The PDK used here is IHP SG13G2 with a modified .lib file: the timing, capacitance and power values were changed, while the .lef, .gds and wire RC files are unchanged. All results below are for the modified .lib, and differ from what the original PDK gives.

--- config.mk ---
export PLATFORM = ihp-sg13g2
export DESIGN_NAME = tlb_array
export DESIGN_NICKNAME = d
export VERILOG_FILES = /design/src/rtl/tlb_array_pkg.sv /design/src/rtl/tlb_entry_match.sv /design/src/rtl/tlb_array.sv
export SDC_FILE = /design/constraint.sdc
export NUM_CORES = 2
export LEC_CHECK = 0
export BUFFER_PORTS_ARGS = -buffer_cell sg13g2_buf_1
export CORE_ASPECT_RATIO = 1.25
export CORE_UTILIZATION = 50
export CTS_CLUSTER_DIAMETER = 50
export CTS_CLUSTER_SIZE = 6
export DETAILED_ROUTE_END_ITERATION = 8
export GPL_ROUTABILITY_DRIVEN = 0
export LIB_FILES = /design/modified/sg13g2_stdcell_typ_1p20V_25C.lib
export PLACE_DENSITY_LB_ADDON = 0.05
export SKIP_CTS_REPAIR_TIMING = 1
export SYNTH_ARGS = -nofsm -noshare
export SYNTH_HDL_FRONTEND = slang
export SYNTH_SLANG_ARGS = --single-unit
export TNS_END_PERCENT = 5
--- constraint.sdc ---
create_clock -name clk -period 1.7 [get_ports clk]
set_input_delay 0.17 -clock clk [delete_from_list [all_inputs] [get_ports clk]]
set_output_delay 0.17 -clock clk [all_outputs]
set_load 0.02 [all_outputs]
--- src/rtl/tlb_array_pkg.sv ---
// Purpose: shared types and constants for the TLB storage array.
// Latency: n/a (types only).
// Backpressure: n/a (types only).
// Contents: array geometry, page-size codes, INVTLB op codes, entry/request structs, FSM state type.
package tlb_array_pkg;

  // Array geometry. Request structs depend on it, so it lives here as the single source.
  localparam int TLB_ENTRY_NUM = 32;   // power of two
  localparam int SWEEP_WIDTH   = 4;    // must divide TLB_ENTRY_NUM
  localparam int INDEX_LEN     = $clog2(TLB_ENTRY_NUM);

  localparam logic [5:0] PS_4K = 6'd12;
  localparam logic [5:0] PS_2M = 6'd21;

  // INVTLB op codes
  localparam logic [4:0] INV_ALL0       = 5'd0;
  localparam logic [4:0] INV_ALL1       = 5'd1;
  localparam logic [4:0] INV_G          = 5'd2;
  localparam logic [4:0] INV_NG         = 5'd3;
  localparam logic [4:0] INV_NG_ASID    = 5'd4;
  localparam logic [4:0] INV_NG_ASID_VA = 5'd5;
  localparam logic [4:0] INV_GA_VA      = 5'd6;
  localparam logic [4:0] INV_LAST_OP    = INV_GA_VA;

  typedef struct packed {
    logic [18:0] vppn;
    logic [5:0]  ps;
    logic        g;
    logic [9:0]  asid;
    logic        e;
  } tlb_key_t;

  typedef struct packed {
    logic [19:0] ppn0;
    logic [1:0]  plv0;
    logic [1:0]  mat0;
    logic        d0;
    logic        v0;
    logic [19:0] ppn1;
    logic [1:0]  plv1;
    logic [1:0]  mat1;
    logic        d1;
    logic        v1;
  } tlb_value_t;

  typedef struct packed {
    tlb_key_t   key;
    tlb_value_t value;
  } tlb_entry_t;

  typedef struct packed {
    logic                 valid;
    logic [INDEX_LEN-1:0] index;
    tlb_entry_t           entry;
  } tlb_w_req_t;

  typedef struct packed {
    logic        valid;
    logic [4:0]  op;
    logic [9:0]  asid;
    logic [18:0] vppn;
  } tlb_inv_req_t;

  typedef enum logic {ST_IDLE, ST_SWEEP} tlb_state_e;

endpackage

--- src/rtl/tlb_entry_match.sv ---
// Purpose: per-entry compare of one TLB key against an ASID/VPPN and an INVTLB op.
// Latency: combinational.
// Backpressure: none.
// Ports: key_i, asid_i, vppn_i, op_i in; srch_hit_o (TLBSRCH hit), inv_hit_o (INVTLB predicate true on a valid entry) out.
module tlb_entry_match
  import tlb_array_pkg::*;
(
  input  tlb_key_t    key_i,
  input  logic [9:0]  asid_i,
  input  logic [18:0] vppn_i,
  input  logic [4:0]  op_i,
  output logic        srch_hit_o,
  output logic        inv_hit_o
);

  logic vppn_eq;
  logic asid_eq;
  logic inv_pred;

  always_comb begin
    // 4K pages compare the full VPPN; anything else is treated as a 2M page,
    // whose low 9 VPPN bits fall inside the page offset.
    if (key_i.ps == PS_4K) begin
      vppn_eq = (key_i.vppn == vppn_i);
    end else begin
      vppn_eq = (key_i.vppn[18:9] == vppn_i[18:9]);
    end
    asid_eq = (key_i.asid == asid_i);

    case (op_i)
      INV_ALL0, INV_ALL1: inv_pred = 1'b1;
      INV_G:              inv_pred = key_i.g;
      INV_NG:             inv_pred = !key_i.g;
      INV_NG_ASID:        inv_pred = !key_i.g && asid_eq;
      INV_NG_ASID_VA:     inv_pred = !key_i.g && asid_eq && vppn_eq;
      INV_GA_VA:          inv_pred = (key_i.g || asid_eq) && vppn_eq;
      default:            inv_pred = 1'b0;
    endcase
  end

  assign srch_hit_o = key_i.e && vppn_eq && (key_i.g || asid_eq);
  assign inv_hit_o  = key_i.e && inv_pred;

endmodule

--- src/rtl/tlb_array.sv ---
// Purpose: TLB entry storage; 1-cycle writes, TLBRD/TLBSRCH lookups, INVTLB as a multi-cycle sweep.
// Latency: write commits at the request edge; rd/srch results registered, 1 cycle; INVTLB busy TLB_ENTRY_NUM/SWEEP_WIDTH cycles.
// Backpressure: busy_o high during a sweep; write/inv requests seen then are dropped.
// Ports: clk, rst (sync, active high); tlb_w_req_i, tlb_inv_req_i in; busy_o out;
//        rd_index_i in / rd_entry_o out; srch_valid_i, srch_asid_i, srch_vppn_i in / srch_hit_o, srch_index_o out.
module tlb_array
  import tlb_array_pkg::*;
(
  input  logic                 clk,
  input  logic                 rst,
  input  tlb_w_req_t           tlb_w_req_i,
  input  tlb_inv_req_t         tlb_inv_req_i,
  output logic                 busy_o,
  input  logic [INDEX_LEN-1:0] rd_index_i,
  output tlb_entry_t           rd_entry_o,
  input  logic                 srch_valid_i,
  input  logic [9:0]           srch_asid_i,
  input  logic [18:0]          srch_vppn_i,
  output logic                 srch_hit_o,
  output logic [INDEX_LEN-1:0] srch_index_o
);

  localparam logic [INDEX_LEN-1:0] PTR_STEP = INDEX_LEN'(SWEEP_WIDTH);
  localparam logic [INDEX_LEN-1:0] PTR_LAST = INDEX_LEN'(TLB_ENTRY_NUM - SWEEP_WIDTH);

  tlb_state_e           state_q, state_d;
  logic [INDEX_LEN-1:0] ptr_q, ptr_d;
  logic [4:0]           op_q, op_d;
  logic [9:0]           asid_q, asid_d;
  logic [18:0]          vppn_q, vppn_d;

  // E bits live in their own vector so reset clears every entry in one cycle;
  // the rest of each entry is payload that never needs a reset.
  logic [TLB_ENTRY_NUM-1:0] e_q, e_d;
  tlb_entry_t               ent_q    [TLB_ENTRY_NUM];
  tlb_entry_t               ent_d    [TLB_ENTRY_NUM];
  tlb_entry_t               ent_view [TLB_ENTRY_NUM];

  tlb_entry_t           rd_entry_q, rd_entry_d;
  logic                 srch_hit_q, srch_hit_d;
  logic [INDEX_LEN-1:0] srch_index_q, srch_index_d;

  logic idle;
  logic wr_fire;
  logic inv_fire;

  assign idle     = (state_q == ST_IDLE);
  assign wr_fire  = idle && tlb_w_req_i.valid;
  assign inv_fire = idle && tlb_inv_req_i.valid && (tlb_inv_req_i.op <= INV_LAST_OP);

  // Entry as seen by lookups: stored payload with the live E bit spliced in.
  always_comb begin
    for (int i = 0; i < TLB_ENTRY_NUM; i++) begin
      ent_view[i]       = ent_q[i];
      ent_view[i].key.e = e_q[i];
    end
  end

  // Search comparators, one per entry. The op input is irrelevant here.
  logic [TLB_ENTRY_NUM-1:0] srch_vec;
  logic [TLB_ENTRY_NUM-1:0] srch_inv_unused;

  for (genvar gi = 0; gi < TLB_ENTRY_NUM; gi++) begin : g_srch
    tlb_entry_match u_match (
      .key_i      (ent_view[gi].key),
      .asid_i     (srch_asid_i),
      .vppn_i     (srch_vppn_i),
      .op_i       (INV_ALL0),
      .srch_hit_o (srch_vec[gi]),
      .inv_hit_o  (srch_inv_unused[gi])
    );
  end

  // Sweep window: SWEEP_WIDTH consecutive entries starting at ptr_q.
  logic [INDEX_LEN-1:0]   win_idx [SWEEP_WIDTH];
  logic [SWEEP_WIDTH-1:0] win_hit;
  logic [SWEEP_WIDTH-1:0] win_srch_unused;

  for (genvar gk = 0; gk < SWEEP_WIDTH; gk++) begin : g_win
    assign win_idx[gk] = ptr_q + INDEX_LEN'(gk);
    tlb_entry_match u_match (
      .key_i      (ent_view[win_idx[gk]].key),
      .asid_i     (asid_q),
      .vppn_i     (vppn_q),
      .op_i       (op_q),
      .srch_hit_o (win_srch_unused[gk]),
      .inv_hit_o  (win_hit[gk])
    );
  end

  always_comb begin
    state_d      = state_q;
    ptr_d        = ptr_q;
    op_d         = op_q;
    asid_d       = asid_q;
    vppn_d       = vppn_q;
    e_d          = e_q;
    ent_d        = ent_q;
    rd_entry_d   = ent_view[rd_index_i];
    srch_hit_d   = srch_hit_q;
    srch_index_d = srch_index_q;

    // A write accepted together with an INVTLB lands first, so the sweep sees it.
    if (wr_fire) begin
      ent_d[tlb_w_req_i.index] = tlb_w_req_i.entry;
      e_d[tlb_w_req_i.index]   = tlb_w_req_i.entry.key.e;
    end

    case (state_q)
      ST_IDLE: begin
        if (inv_fire) begin
          state_d = ST_SWEEP;
          ptr_d   = '0;
          op_d    = tlb_inv_req_i.op;
          asid_d  = tlb_inv_req_i.asid;
          vppn_d  = tlb_inv_req_i.vppn;
        end
      end
      ST_SWEEP: begin
        for (int k = 0; k < SWEEP_WIDTH; k++) begin
          if (win_hit[k]) e_d[win_idx[k]] = 1'b0;
        end
        ptr_d = ptr_q + PTR_STEP;  // wraps to 0 after the last group
        if (ptr_q == PTR_LAST) state_d = ST_IDLE;
      end
    endcase

    // Lowest hitting index wins: scan downwards so the last assignment is the lowest.
    if (srch_valid_i) begin
      srch_hit_d   = |srch_vec;
      srch_index_d = '0;
      for (int i = TLB_ENTRY_NUM - 1; i >= 0; i--) begin
        if (srch_vec[i]) srch_index_d = INDEX_LEN'(i);
      end
    end
  end

  always_ff @(posedge clk) begin
    if (rst) begin
      state_q      <= ST_IDLE;
      ptr_q        <= '0;
      op_q         <= '0;
      asid_q       <= '0;
      vppn_q       <= '0;
      e_q          <= '0;
      rd_entry_q   <= '0;
      srch_hit_q   <= 1'b0;
      srch_index_q <= '0;
    end else begin
      state_q      <= state_d;
      ptr_q        <= ptr_d;
      op_q         <= op_d;
      asid_q       <= asid_d;
      vppn_q       <= vppn_d;
      e_q          <= e_d;
      rd_entry_q   <= rd_entry_d;
      srch_hit_q   <= srch_hit_d;
      srch_index_q <= srch_index_d;
    end
  end

  // Payload only; validity is carried by e_q.
  always_ff @(posedge clk) begin
    ent_q <= ent_d;
  end

  assign busy_o       = (state_q == ST_SWEEP);
  assign rd_entry_o   = rd_entry_q;
  assign srch_hit_o   = srch_hit_q;
  assign srch_index_o = srch_index_q;

  // Upstream must hold off write/inv requests while a sweep runs.
  busy_no_req_a: assert property (@(posedge clk) disable iff (rst)
    busy_o |-> !(tlb_w_req_i.valid || tlb_inv_req_i.valid));

endmodule

--- ihp-sg13g2_excerpts/config.mk ---
# From ihp-sg13g2/config.mk (excerpt)
# A value set with ?= is a default, which the design's own settings replace.
export DONT_USE_CELLS += \
sg13g2_lgcp_1 \
sg13g2_sighold \
sg13g2_slgcp_1 \
sg13g2_dfrbp_2
export MIN_ROUTING_LAYER    ?= Metal2
export MAX_ROUTING_LAYER    ?= Metal5
--- ihp-sg13g2_excerpts/tech.lef ---
# From ihp-sg13g2/lef/sg13g2_tech.lef (excerpt)
LAYER Metal2
  TYPE ROUTING ;
  DIRECTION VERTICAL ;
  PITCH 0.48 ;
  WIDTH 0.20 ;
END Metal2
LAYER Metal3
  TYPE ROUTING ;
  DIRECTION HORIZONTAL ;
  PITCH 0.42 ;
  WIDTH 0.20 ;
END Metal3
LAYER Metal4
  TYPE ROUTING ;
  DIRECTION VERTICAL ;
  PITCH 0.48 ;
  WIDTH 0.20 ;
END Metal4
LAYER Metal5
  TYPE ROUTING ;
  DIRECTION HORIZONTAL ;
  PITCH 0.42 ;
  WIDTH 0.20 ;
END Metal5
# From ihp-sg13g2/lef/sg13g2_stdcell.lef (excerpt)
SITE CoreSite
  CLASS CORE ;
  SIZE 0.48 BY 3.78 ;
END CoreSite
--- ihp-sg13g2_excerpts/setRC.tcl ---
# From ihp-sg13g2/setRC.tcl (excerpt)
# kohm/um and pF/um, for estimates until the routed wires are extracted.
set_layer_rc -layer Metal2 -resistance 2.53519E-03 -capacitance 1.69121E-04
set_layer_rc -layer Metal3 -resistance 1.54329E-03 -capacitance 1.82832E-04
set_layer_rc -layer Metal4 -resistance 6.31424E-04 -capacitance 1.66454E-04
set_layer_rc -layer Metal5 -resistance 6.84051E-04 -capacitance 8.57431E-05
set_wire_rc -signal -resistance 2.07259E-03 -capacitance 1.73072E-04
set_wire_rc -clock -resistance 2.48603E-03 -capacitance 1.44812E-04
--- ihp-sg13g2_excerpts/modified/cells.lib ---
/* Modified .lib (not the original IHP SG13G2 values) */
/* An excerpt, not the whole library; the values are the modified ones that the flow read. Cells:
   for some kinds of gate, the type with the most total area after synthesis. It also covers part of
   the worst setup path after layout. Delay tables are given for some arcs of that path, cut to the
   rows and columns near its slews and loads. Where several tables fit an arc's edges, the slowest
   sets its delay; tables that set no delay on this path are left out. Further tables are examples,
   with their first few index points only. Other cells, attributes and tables are omitted. */
/* /design/modified/sg13g2_stdcell_typ_1p20V_25C.lib (modified) */
library (sg13g2_stdcell_typ_1p20V_25C) {
  delay_model : table_lookup;
  capacitive_load_unit (1,pf);
  leakage_power_unit : "1pW";
  time_unit : "1ns";
  voltage_unit : "1V";
  nom_voltage : 1.2;
  power_lut_template (POWER_7x7ds1) {
    variable_1 : input_transition_time;
    variable_2 : total_output_net_capacitance;
  }
  lu_table_template (TIMING_DELAY_7x7ds1) {
    variable_1 : input_net_transition;
    variable_2 : total_output_net_capacitance;
  }
  power_lut_template (passive_POWER_7x1ds1) {
    variable_1 : input_transition_time;
  }
  cell (sg13g2_a21oi_2) {
    area : 14.5152;
    pin (Y) {
      direction : "output";
      function : "!((A1*A2)+B1)";
      max_capacitance : 0.6;
      timing () {
        related_pin : "B1";
        timing_sense : negative_unate;
        timing_type : combinational;
        when : "(A1 * !A2)";
        cell_fall (TIMING_DELAY_7x7ds1) {
          index_1 ("0.0186, 0.0966, 0.174");
          index_2 ("0.001, 0.0468, 0.078");
          values ( \
            "0.0134272, 0.0495196, 0.0727077", \
            "0.0264398, 0.080392, 0.105604", \
            "0.0333619, 0.103436, 0.13308" \
          );
        }
      }
    }
    pin (A1) {
      direction : "input";
      capacitance : 0.00395287;
      rise_capacitance : 0.00391551;
      fall_capacitance : 0.00399021;
    }
    pin (A2) {
      direction : "input";
      capacitance : 0.00413459;
      rise_capacitance : 0.00419652;
      fall_capacitance : 0.00407266;
    }
    pin (B1) {
      direction : "input";
      capacitance : 0.00383527;
      rise_capacitance : 0.00393152;
      fall_capacitance : 0.00373902;
    }
  }
  cell (sg13g2_a221oi_1) {
    area : 14.5152;
    cell_leakage_power : 108.921;
    pin (Y) {
      direction : "output";
      function : "!((A1*A2)+(B1*B2)+C1)";
      max_capacitance : 0.3;
    }
    pin (A1) {
      direction : "input";
      capacitance : 0.00201725;
      rise_capacitance : 0.00200005;
      fall_capacitance : 0.00203446;
    }
    pin (A2) {
      direction : "input";
      capacitance : 0.00204168;
      rise_capacitance : 0.00207452;
      fall_capacitance : 0.00200885;
    }
    pin (B1) {
      direction : "input";
      capacitance : 0.00198868;
      rise_capacitance : 0.00198302;
      fall_capacitance : 0.00199434;
    }
    pin (B2) {
      direction : "input";
      capacitance : 0.002054;
      rise_capacitance : 0.00209797;
      fall_capacitance : 0.00201004;
    }
    pin (C1) {
      direction : "input";
      capacitance : 0.00194201;
      rise_capacitance : 0.00199469;
      fall_capacitance : 0.00188933;
    }
  }
  cell (sg13g2_and2_1) {
    area : 9.072;
    cell_leakage_power : 100.455;
    pin (X) {
      direction : "output";
      function : "(A*B)";
      max_capacitance : 0.3;
      timing () {
        related_pin : "A";
        timing_sense : positive_unate;
        timing_type : combinational;
        cell_rise (TIMING_DELAY_7x7ds1) {
          index_1 ("0.0186, 0.0966");
          index_2 ("0.001, 0.0234, 0.039");
          values ( \
            "0.0424304, 0.0864525, 0.114422", \
            "0.0630318, 0.107677, 0.135598" \
          );
        }
      }
    }
    pin (A) {
      direction : "input";
      capacitance : 0.00205947;
      rise_capacitance : 0.00206094;
      fall_capacitance : 0.002058;
    }
    pin (B) {
      direction : "input";
      capacitance : 0.00205426;
      rise_capacitance : 0.0020975;
      fall_capacitance : 0.00201102;
    }
  }
  cell (sg13g2_buf_1) {
    area : 7.2576;
    cell_leakage_power : 50.7458;
    pin (X) {
      direction : "output";
      function : "A";
      max_capacitance : 0.3;
      internal_power () {
        related_pin : "A";
        rise_power (POWER_7x7ds1) {
          index_1 ("0.0186, 0.0966, 0.174");
          index_2 ("0.001, 0.0234, 0.039");
          values ( \
            "0.00468582, 0.00502202, 0.00501339", \
            "0.0044633, 0.00473887, 0.00480185", \
            "0.00449445, 0.00469661, 0.00470368" \
          );
        }
      }
    }
    pin (A) {
      direction : "input";
      capacitance : 0.00190125;
      rise_capacitance : 0.00192589;
      fall_capacitance : 0.0018766;
    }
  }
  cell (sg13g2_buf_4) {
    area : 14.5152;
    pin (X) {
      direction : "output";
      function : "A";
      max_capacitance : 1.2;
      timing () {
        related_pin : "A";
        timing_sense : positive_unate;
        timing_type : combinational;
        cell_rise (TIMING_DELAY_7x7ds1) {
          index_1 ("0.0186, 0.0966, 0.174, 0.3294");
          index_2 ("0.001, 0.0936");
          values ( \
            "0.0432262, 0.0893479", \
            "0.0686628, 0.115506", \
            "0.0866621, 0.135014", \
            "0.11347, 0.165095" \
          );
        }
      }
    }
    pin (A) {
      direction : "input";
      capacitance : 0.00310981;
      rise_capacitance : 0.00324173;
      fall_capacitance : 0.00297789;
    }
  }
  cell (sg13g2_dfrbpq_1) {
    area : 48.9888;
    cell_leakage_power : 301.204;
    pin (Q) {
      direction : "output";
      function : "IQ";
      max_capacitance : 0.3;
      timing () {
        related_pin : "CLK";
        timing_sense : non_unate;
        timing_type : rising_edge;
        cell_fall (TIMING_DELAY_7x7ds1) {
          index_1 ("0.0186, 0.0966, 0.174");
          index_2 ("0.0234, 0.039, 0.0648");
          values ( \
            "0.115015, 0.134052, 0.165472", \
            "0.135769, 0.154882, 0.186286", \
            "0.149659, 0.16875, 0.200144" \
          );
        }
      }
    }
    pin (CLK) {
      direction : "input";
      capacitance : 0.00268659;
      rise_capacitance : 0.00288027;
      fall_capacitance : 0.00246063;
      internal_power () {
        rise_power (passive_POWER_7x1ds1) {
          index_1 ("0.0186, 0.0966, 0.174");
          values ( \
            "0.00927931, 0.00895482, 0.008977" \
          );
        }
      }
    }
    pin (D) {
      direction : "input";
      capacitance : 0.00137703;
      rise_capacitance : 0.00136724;
      fall_capacitance : 0.00138683;
    }
    pin (RESET_B) {
      direction : "input";
      capacitance : 0.00493406;
      rise_capacitance : 0.00494369;
      fall_capacitance : 0.00492603;
    }
    ff (IQ,IQN) {
      clear : "RESET_B'";
      clocked_on : "CLK";
      next_state : "D";
    }
  }
  cell (sg13g2_inv_1) {
    area : 5.4432;
    cell_leakage_power : 28.3514;
    pin (Y) {
      direction : "output";
      function : "!(A)";
      max_capacitance : 0.3;
    }
    pin (A) {
      direction : "input";
      capacitance : 0.00255203;
      rise_capacitance : 0.00259809;
      fall_capacitance : 0.00250598;
    }
  }
  cell (sg13g2_inv_4) {
    area : 10.8864;
    pin (Y) {
      direction : "output";
      function : "!(A)";
      max_capacitance : 1.2;
      timing () {
        related_pin : "A";
        timing_sense : negative_unate;
        timing_type : combinational;
        cell_rise (TIMING_DELAY_7x7ds1) {
          index_1 ("0.0186, 0.0966");
          index_2 ("0.001, 0.0936");
          values ( \
            "0.0160416, 0.0810332", \
            "0.0298234, 0.121751" \
          );
        }
      }
    }
    pin (A) {
      direction : "input";
      capacitance : 0.00998678;
      rise_capacitance : 0.0101658;
      fall_capacitance : 0.00980762;
    }
  }
  cell (sg13g2_mux2_1) {
    area : 18.144;
    cell_leakage_power : 118.243;
    pin (X) {
      direction : "output";
      function : "(!S*A0)+(S*A1)";
      max_capacitance : 0.3;
      timing () {
        related_pin : "S";
        timing_sense : negative_unate;
        timing_type : combinational;
        when : "(A0 * !A1)";
        cell_fall (TIMING_DELAY_7x7ds1) {
          index_1 ("0.0186, 0.0966");
          index_2 ("0.001, 0.0234");
          values ( \
            "0.138607, 0.204684", \
            "0.171992, 0.237997" \
          );
        }
      }
      internal_power () {
        related_pin : "S";
        rise_power (POWER_7x7ds1) {
          index_1 ("0.0186, 0.0966, 0.174");
          index_2 ("0.001, 0.0234");
          values ( \
            "0.00889523, 0.00926822", \
            "0.00880572, 0.0091598", \
            "0.00877515, 0.00905984" \
          );
        }
      }
    }
    pin (A0) {
      direction : "input";
      capacitance : 0.0025303;
      rise_capacitance : 0.00256894;
      fall_capacitance : 0.00249165;
    }
    pin (A1) {
      direction : "input";
      capacitance : 0.002625;
      rise_capacitance : 0.00266348;
      fall_capacitance : 0.00258651;
    }
    pin (S) {
      direction : "input";
      capacitance : 0.00459578;
      rise_capacitance : 0.0046379;
      fall_capacitance : 0.00455367;
    }
  }
  cell (sg13g2_nand2_1) {
    area : 7.2576;
    cell_leakage_power : 58.4968;
    pin (Y) {
      direction : "output";
      function : "!(A*B)";
      max_capacitance : 0.3;
    }
    pin (A) {
      direction : "input";
      capacitance : 0.00288593;
      rise_capacitance : 0.00292764;
      fall_capacitance : 0.00284422;
    }
    pin (B) {
      direction : "input";
      capacitance : 0.00297812;
      rise_capacitance : 0.00309603;
      fall_capacitance : 0.0028602;
    }
  }
  cell (sg13g2_nand4_1) {
    area : 10.8864;
    pin (Y) {
      direction : "output";
      function : "!(A*B*C*D)";
      max_capacitance : 0.3;
      timing () {
        related_pin : "A";
        timing_sense : negative_unate;
        timing_type : combinational;
        cell_fall (TIMING_DELAY_7x7ds1) {
          index_1 ("0.0966, 0.174");
          index_2 ("0.001, 0.0234");
          values ( \
            "0.0574658, 0.185956", \
            "0.0701751, 0.208894" \
          );
        }
      }
    }
    pin (A) {
      direction : "input";
      capacitance : 0.00287103;
      rise_capacitance : 0.00290247;
      fall_capacitance : 0.00283958;
    }
    pin (B) {
      direction : "input";
      capacitance : 0.00301034;
      rise_capacitance : 0.00310698;
      fall_capacitance : 0.00291369;
    }
    pin (C) {
      direction : "input";
      capacitance : 0.00302907;
      rise_capacitance : 0.00313842;
      fall_capacitance : 0.00291972;
    }
    pin (D) {
      direction : "input";
      capacitance : 0.00299934;
      rise_capacitance : 0.00312127;
      fall_capacitance : 0.00287742;
    }
  }
  cell (sg13g2_nor4_1) {
    area : 10.8864;
    cell_leakage_power : 68.8356;
    pin (Y) {
      direction : "output";
      function : "!(A+B+C+D)";
      max_capacitance : 0.3;
    }
    pin (A) {
      direction : "input";
      capacitance : 0.00286728;
      rise_capacitance : 0.0028343;
      fall_capacitance : 0.00290025;
    }
    pin (B) {
      direction : "input";
      capacitance : 0.00288288;
      rise_capacitance : 0.00287412;
      fall_capacitance : 0.00289164;
    }
    pin (C) {
      direction : "input";
      capacitance : 0.00285344;
      rise_capacitance : 0.00286672;
      fall_capacitance : 0.00284014;
    }
    pin (D) {
      direction : "input";
      capacitance : 0.00271929;
      rise_capacitance : 0.00280748;
      fall_capacitance : 0.0026311;
    }
  }
  cell (sg13g2_nor4_2) {
    area : 21.7728;
    pin (Y) {
      direction : "output";
      function : "!(A+B+C+D)";
      max_capacitance : 0.6;
      timing () {
        related_pin : "D";
        timing_sense : negative_unate;
        timing_type : combinational;
        cell_rise (TIMING_DELAY_7x7ds1) {
          index_1 ("0.0966, 0.174");
          index_2 ("0.001, 0.0468");
          values ( \
            "0.0752874, 0.318012", \
            "0.0908367, 0.341767" \
          );
        }
      }
    }
    pin (A) {
      direction : "input";
      capacitance : 0.00552852;
      rise_capacitance : 0.00546466;
      fall_capacitance : 0.00559238;
    }
    pin (B) {
      direction : "input";
      capacitance : 0.00548847;
      rise_capacitance : 0.00547182;
      fall_capacitance : 0.00550512;
    }
    pin (C) {
      direction : "input";
      capacitance : 0.00544518;
      rise_capacitance : 0.00547214;
      fall_capacitance : 0.00541821;
    }
    pin (D) {
      direction : "input";
      capacitance : 0.00531261;
      rise_capacitance : 0.00548993;
      fall_capacitance : 0.00513529;
    }
  }
  cell (sg13g2_o21ai_1) {
    area : 9.072;
    cell_leakage_power : 97.5128;
    pin (Y) {
      direction : "output";
      function : "!((A1+A2)*B1)";
      max_capacitance : 0.3;
      timing () {
        related_pin : "B1";
        timing_sense : negative_unate;
        timing_type : combinational;
        when : "(!A1 * A2)";
        cell_fall (TIMING_DELAY_7x7ds1) {
          index_1 ("0.0966, 0.174, 0.3294");
          index_2 ("0.001, 0.0234");
          values ( \
            "0.0318176, 0.102241", \
            "0.038661, 0.123168", \
            "0.0474167, 0.155438" \
          );
        }
      }
    }
    pin (A1) {
      direction : "input";
      capacitance : 0.00246123;
      rise_capacitance : 0.00252885;
      fall_capacitance : 0.00239361;
    }
    pin (A2) {
      direction : "input";
      capacitance : 0.00243864;
      rise_capacitance : 0.0025751;
      fall_capacitance : 0.00230217;
    }
    pin (B1) {
      direction : "input";
      capacitance : 0.00234303;
      rise_capacitance : 0.00240872;
      fall_capacitance : 0.00227734;
    }
  }
  cell (sg13g2_or2_1) {
    area : 9.072;
    cell_leakage_power : 65.4901;
    pin (X) {
      direction : "output";
      function : "(A+B)";
      max_capacitance : 0.3;
      timing () {
        related_pin : "A";
        timing_sense : positive_unate;
        timing_type : combinational;
        cell_rise (TIMING_DELAY_7x7ds1) {
          index_1 ("0.0186, 0.0966, 0.174");
          index_2 ("0.001, 0.0234, 0.039");
          values ( \
            "0.0326927, 0.0709578, 0.0961489", \
            "0.0542476, 0.0928162, 0.118038", \
            "0.0681483, 0.107221, 0.132419" \
          );
        }
      }
    }
    pin (A) {
      direction : "input";
      capacitance : 0.00192563;
      rise_capacitance : 0.00191825;
      fall_capacitance : 0.00193299;
    }
    pin (B) {
      direction : "input";
      capacitance : 0.00179175;
      rise_capacitance : 0.00183219;
      fall_capacitance : 0.00175131;
    }
  }
  cell (sg13g2_tiehi) {
    area : 7.2576;
    cell_leakage_power : 49.9368;
    pin (L_HI) {
      direction : "output";
      function : "1";
    }
  }
  cell (sg13g2_xnor2_1) {
    area : 14.5152;
    pin (Y) {
      direction : "output";
      function : "!(A^B)";
      max_capacitance : 0.3;
      timing () {
        related_pin : "B";
        timing_sense : non_unate;
        timing_type : combinational;
        cell_rise (TIMING_DELAY_7x7ds1) {
          index_1 ("0.0186, 0.0966");
          index_2 ("0.001, 0.0234");
          values ( \
            "0.032998, 0.126147", \
            "0.0528074, 0.151356" \
          );
        }
      }
    }
    pin (A) {
      direction : "input";
      capacitance : 0.00567801;
      rise_capacitance : 0.00571153;
      fall_capacitance : 0.00564449;
    }
    pin (B) {
      direction : "input";
      capacitance : 0.00513919;
      rise_capacitance : 0.00516071;
      fall_capacitance : 0.00511768;
    }
  }
  cell (sg13g2_xor2_1) {
    area : 14.5152;
    cell_leakage_power : 144.157;
    pin (X) {
      direction : "output";
      function : "(A^B)";
      max_capacitance : 0.3;
    }
    pin (A) {
      direction : "input";
      capacitance : 0.00580272;
      rise_capacitance : 0.00587179;
      fall_capacitance : 0.00573365;
    }
    pin (B) {
      direction : "input";
      capacitance : 0.00518697;
      rise_capacitance : 0.00526894;
      fall_capacitance : 0.00510499;
    }
  }
}
The following results are with the modified .lib, not the original.
# Cells and area after synthesis, for the excerpt's cell types
# synth_cells_by_type
lib_cell	n	total_area_um2
dfrbpq_1	2981	146035.6
mux2_1	2976	53996.5
buf_1	1768	12831.4
xor2_1	675	9797.8
xnor2_1	373	5414.2
a221oi_1	147	2133.7
buf_4	128	1857.9
nand2_1	256	1857.9
nor4_1	170	1850.7
nand4_1	132	1437.0
o21ai_1	105	952.6
and2_1	42	381.0
inv_1	52	283.0
nor4_2	11	239.5
or2_1	16	145.2
a21oi_2	2	29.0
inv_4	2	21.8
tiehi	1	7.3
other types (22)	2254	51186.9
total	12091	290459.1

# Cell delays on the worst setup path of the routed design
# With extracted wires. A load is pins plus wire; the timer also models wire resistance, so a delay can differ from the table's value at that load.
# layout_launch
path_type	flip-flop to flip-flop
launch_clk_at_ns	0.2799
# layout_arcs
lib_cell	arc	edges	input_wire_delay_ns	input_transition_ns	fanout	load_cap_pF	arc_delay_ns
dfrbpq_1	CLK to Q	rise to fall	0.0000	0.0134	6	0.0535	0.1487
inv_4	A to Y	fall to rise	0.0032	0.0926	3	0.0126	0.0404
buf_2	A to X	rise to rise	0.0001	0.0314	8	0.0996	0.1222
buf_2	A to X	rise to rise	0.0080	0.1280	8	0.0699	0.1244
mux2_1	S to X	rise to fall	0.0044	0.0913	1	0.0064	0.1856
xnor2_1	B to Y	fall to rise	0.0001	0.0436	1	0.0191	0.1158
nand4_1	A to Y	rise to fall	0.0005	0.1329	1	0.0103	0.1185
nor3_2	A to Y	fall to rise	0.0001	0.1066	1	0.0463	0.2616
buf_4	A to X	rise to rise	0.0031	0.2739	2	0.0424	0.1256
a21oi_2	B1 to Y	rise to fall	0.0022	0.0405	1	0.0351	0.0468
nor4_2	D to Y	fall to rise	0.0018	0.0992	1	0.0337	0.2488
o21ai_1	B1 to Y	rise to fall	0.0016	0.2880	1	0.0046	0.0612
a22oi_1	A1 to Y	fall to rise	0.0000	0.0488	1	0.0098	0.0786
buf_4	A to X	rise to rise	0.0001	0.0786	8	0.0344	0.0792
a221oi_1	A2 to Y	rise to fall	0.0004	0.0311	1	0.0056	0.0545
# layout_path_end
arrival_ns	2.1177
required_ns	1.9039
setup_slack_ns	-0.2138

The following results are with the modified .lib, not the original.
==> impl_metrics.csv <==
group,metric,value,unit
power_and_ir_drop,power,0.2086,W
clock_network,cts_inserted_buffers,674,
placement,numPortBuffers,262,
critical_path,required,1.90,ns
critical_path,max_stage_delay,0.26,ns
die,die_h,887.2,um
synthesis,yosys_warnings,1,
global_route,grt_overflow,0,
clock_network,clock_sinks,2981,
route,wl,803500,um
critical_path,path_cells,"inv_4 -> buf_2 -> buf_2 -> mux2_1 -> xnor2_1 -> nand4_1 -> nor3_2 -> buf_4 -> a21oi_2 -> nor4_2 -> o21ai_1 -> a22oi_1 -> buf_4 -> a221oi_1",
placement,dpl_cell_area,310700,um^2
die,die_x,716.7,um
synthesis,yosysUniqueCellTypes,40,
route,avgRoutedWirePerCell,49.68,um
power_and_ir_drop,power_frac_clock,38.6,%
power_and_ir_drop,p_sw_share,21.43,%
global_route,grt_max_degree,17,
global_route,grtUsageTotal,15.64,%
sta,maxSlewHeadroom,75.18,%
sta,finalMaxSlewViolations,0,
sta,tightestPinTransition,0.6222,ns
power_and_ir_drop,p_int,0.1639,W
hold_path,min_path_type,"reg -> reg",
die,core-area,579300,um^2
sta,rsz0062_at_grt,"true",
die,tap-cell-count,0,
route,drt_first_pass_iters,5,
cells_and_area,area_growth,20.41,%
cells_and_area,layout.cells.non_filler,16170,
synthesis,avgSynthCellArea,24.02,um^2
route,postRouteAntennaNets,0,
run,max-cap-violations,0,
power_and_ir_drop,comb_power_share,11.9,%
die,start_util,50.14,%
synthesis,yosysMostFrequentCell,"dfrbpq_1",
sta,min_period_over_period,112.6,%
synthesis,yosys-top-cells-count,"dfrbpq_1 (2981), mux2_1 (2976), buf_1 (1768)",
synthesis,synthCells,12090,
clock_network,htreeDepth,7,
power_and_ir_drop,power_leakage,13220,nW
clock_network,root_buffer,"buf_16",
route,vias,108700,
clock_network,clockBufferDepth,4,
critical_path,worstPathMaxFanout,8,
cells_and_area,layout-drive-gt1-share,8.975,%
die,ios,263,
die,die-area,635800,um^2
placement,dp_hpwl,636400,um
synthesis,ys.flop_type,"dfrbpq_1",
placement,dp_cells,15130,
sta,hold_viol,0,
die,rows,225,
synthesis,synth_area_leaders,"dfrbpq_1 (50%), mux2_1 (19%), mux4_1 (13%)",
run_status,outcome,"complete, but fails checks",
cells_and_area,regArea,146000,um^2
power_and_ir_drop,seqPwrFrac,49.5,%
route,drt_iter0_drc,8423,
sta,fmax,0.5225,GHz
synthesis,synth-seq-cells,2981,
cells_and_area,post-route-cell-area,349700,um^2
synthesis,synth_top_area_share,50.28,%
global_route,grt_pass1_wl,1095000,um
sta,skew,0.01501,ns
cells_and_area,fin_nets,16110,
cells_and_area,multi_input_area,124400,um^2
sta,finalSetupViolations,32,
critical_path,crit_type,"reg -> reg",
critical_path,startpoint_type,"flip-flop",
sta,timing.final.ws_setup,-0.2138,ns
power_and_ir_drop,power_density,596.4,nW/um^2
cells_and_area,n_fill_cell,27410,
synthesis,synth_top_area_cell,"dfrbpq_1",
clock_network,clock_latency,0.29,ns
power_and_ir_drop,ir_drop,25.96,mV
power_and_ir_drop,switchingPower,0.04469,W
global_route,grt_pass1_vias,112000,
clock_network,cts_tree,"built",
critical_path,worstPathArrival,2.12,ns
run_status,violations,"max-fanout violations, negative setup slack",
global_route,antenna_found_initial,33,
critical_path,cp-end-kind,"flip-flop",
synthesis,ys_seq_area_share,50.28,%
clock_network,clk_pin_slew_worst_paths,0.01,ns
route,vias_per_cell,6.722,
sta,post-route-min-period,1.914,ns
placement,dp_slack,-0.3802,ns
route,drc_errors,0,
critical_path,cpMaxStageDelayCell,"nor3_2",
synthesis,syn_area,290500,um^2
sta,drv_fanout,9,
## layout make-up
type	count	share of cell area (%)
diodes	6	0.009338
repair buffers	2520	5.974
flip-flops and latches	2981	41.76
clock inverters	108	0.2028
inverters	55	0.09234
clock buffers	794	10.20
multi-input cells	6729	35.58
tie cells	2981	6.186
## per-stage QoR
stage | TNS [ns] | util (%) | hold slack [ns]
3_3_place_gp | -7.514 | 53.63 | 0.1435
2_1_floorplan | 0 | - | 0.1382
6_report | -2.681 | 60.37 | 0.1531
3_5_place_dp | -7.891 | 53.63 | 0.1487
5_1_grt | -4.064 | 60.37 | 0.0003976
4_1_cts | -9.916 | 59.91 | -0.2606
## final timing paths
path,start,end,slack (ns),cells past startpoint
worst min register to register,op_q[4],op_q[4],0.15,1
worst max-delay path,ptr_q[4],e_q[0],-0.21,14
worst max register to register,ptr_q[4],e_q[0],-0.21,14
worst min-delay path,op_q[4],op_q[4],0.15,1
## power by group through the flow
stage               registers (W)  clock network [W]  logic (W)
finish                      0.103             0.0806     0.0248
global route                0.104             0.0834     0.0265
CTS                         0.103             0.0804     0.0242
detailed placement          0.103                  0     0.0240
global placement            0.103                  0     0.0237
floorplan                  0.0970                  0     0.0211
## critical path: cells and delay by family (launching register included)
family	cells	cell delay, ns
mux	1	0.19
compound gates	4	0.24
flops	1	0.15
buf+inv	5	0.49
xor+xnor	1	0.12
simple gates	3	0.63
## routing by layer
layer / global-route usage [%] / wire length [um] / vias to the layer above
Metal1: - / - / 51340
Metal4: 2.953 / 64470 / 273
Metal5: 0.07456 / 2749 / -
Metal2: 35.92 / 387500 / 52770
Metal3: 24.74 / 348800 / 4337
## registers in the layout (all words and copies together) (netlist names)
signal	count
ptr_q	3
busy_o	1
op_q	5
srch_hit_o	1
srch_index_o	5
e_q	32
asid_q	10
rd_entry_o	89
ent_q	2816
vppn_q	19
## cells in the final DEF (no fill, tap or decap), types with 19 or more instances in the layout
master and count:
nand3_1 63, inv_2 37, buf_2 545, nor2b_1 38
nand4_1 132, tiehi 2981, buf_1 1804, nor2_1 90
mux2_1 2976, xor2_1 675, nor3_1 80, buf_8 23
and2_1 42, and4_1 19, o21ai_1 105, nand2_1 256
nor4_1 169, buf_4 24, a22oi_1 121, nand2b_1 129
inv_1 113, dlygate4sd3_1 138, a221oi_1 147, a21o_1 20
and3_1 28, dfrbpq_1 2980, a21oi_1 195, buf_16 780
mux4_1 1004, xnor2_1 373
## cell families (layout without fill, tap and decap cells)
| family | after synthesis | count (layout) | share of synthesized area, % |
|---|---|---|---|
| flops | 2981 | 2981 | 50.28 |
| mux | 3980 | 3980 | 31.76 |
| simple gates | 1108 | 1108 | 3.596 |
| compound gates | 593 | 593 | 2.230 |
| buf+inv | 2380 | 3477 | 6.896 |
| other cells | 1 | 2987 | 0.002499 |
| xor+xnor | 1048 | 1048 | 5.237 |
Note: power is estimated with default switching activity, not from simulation.
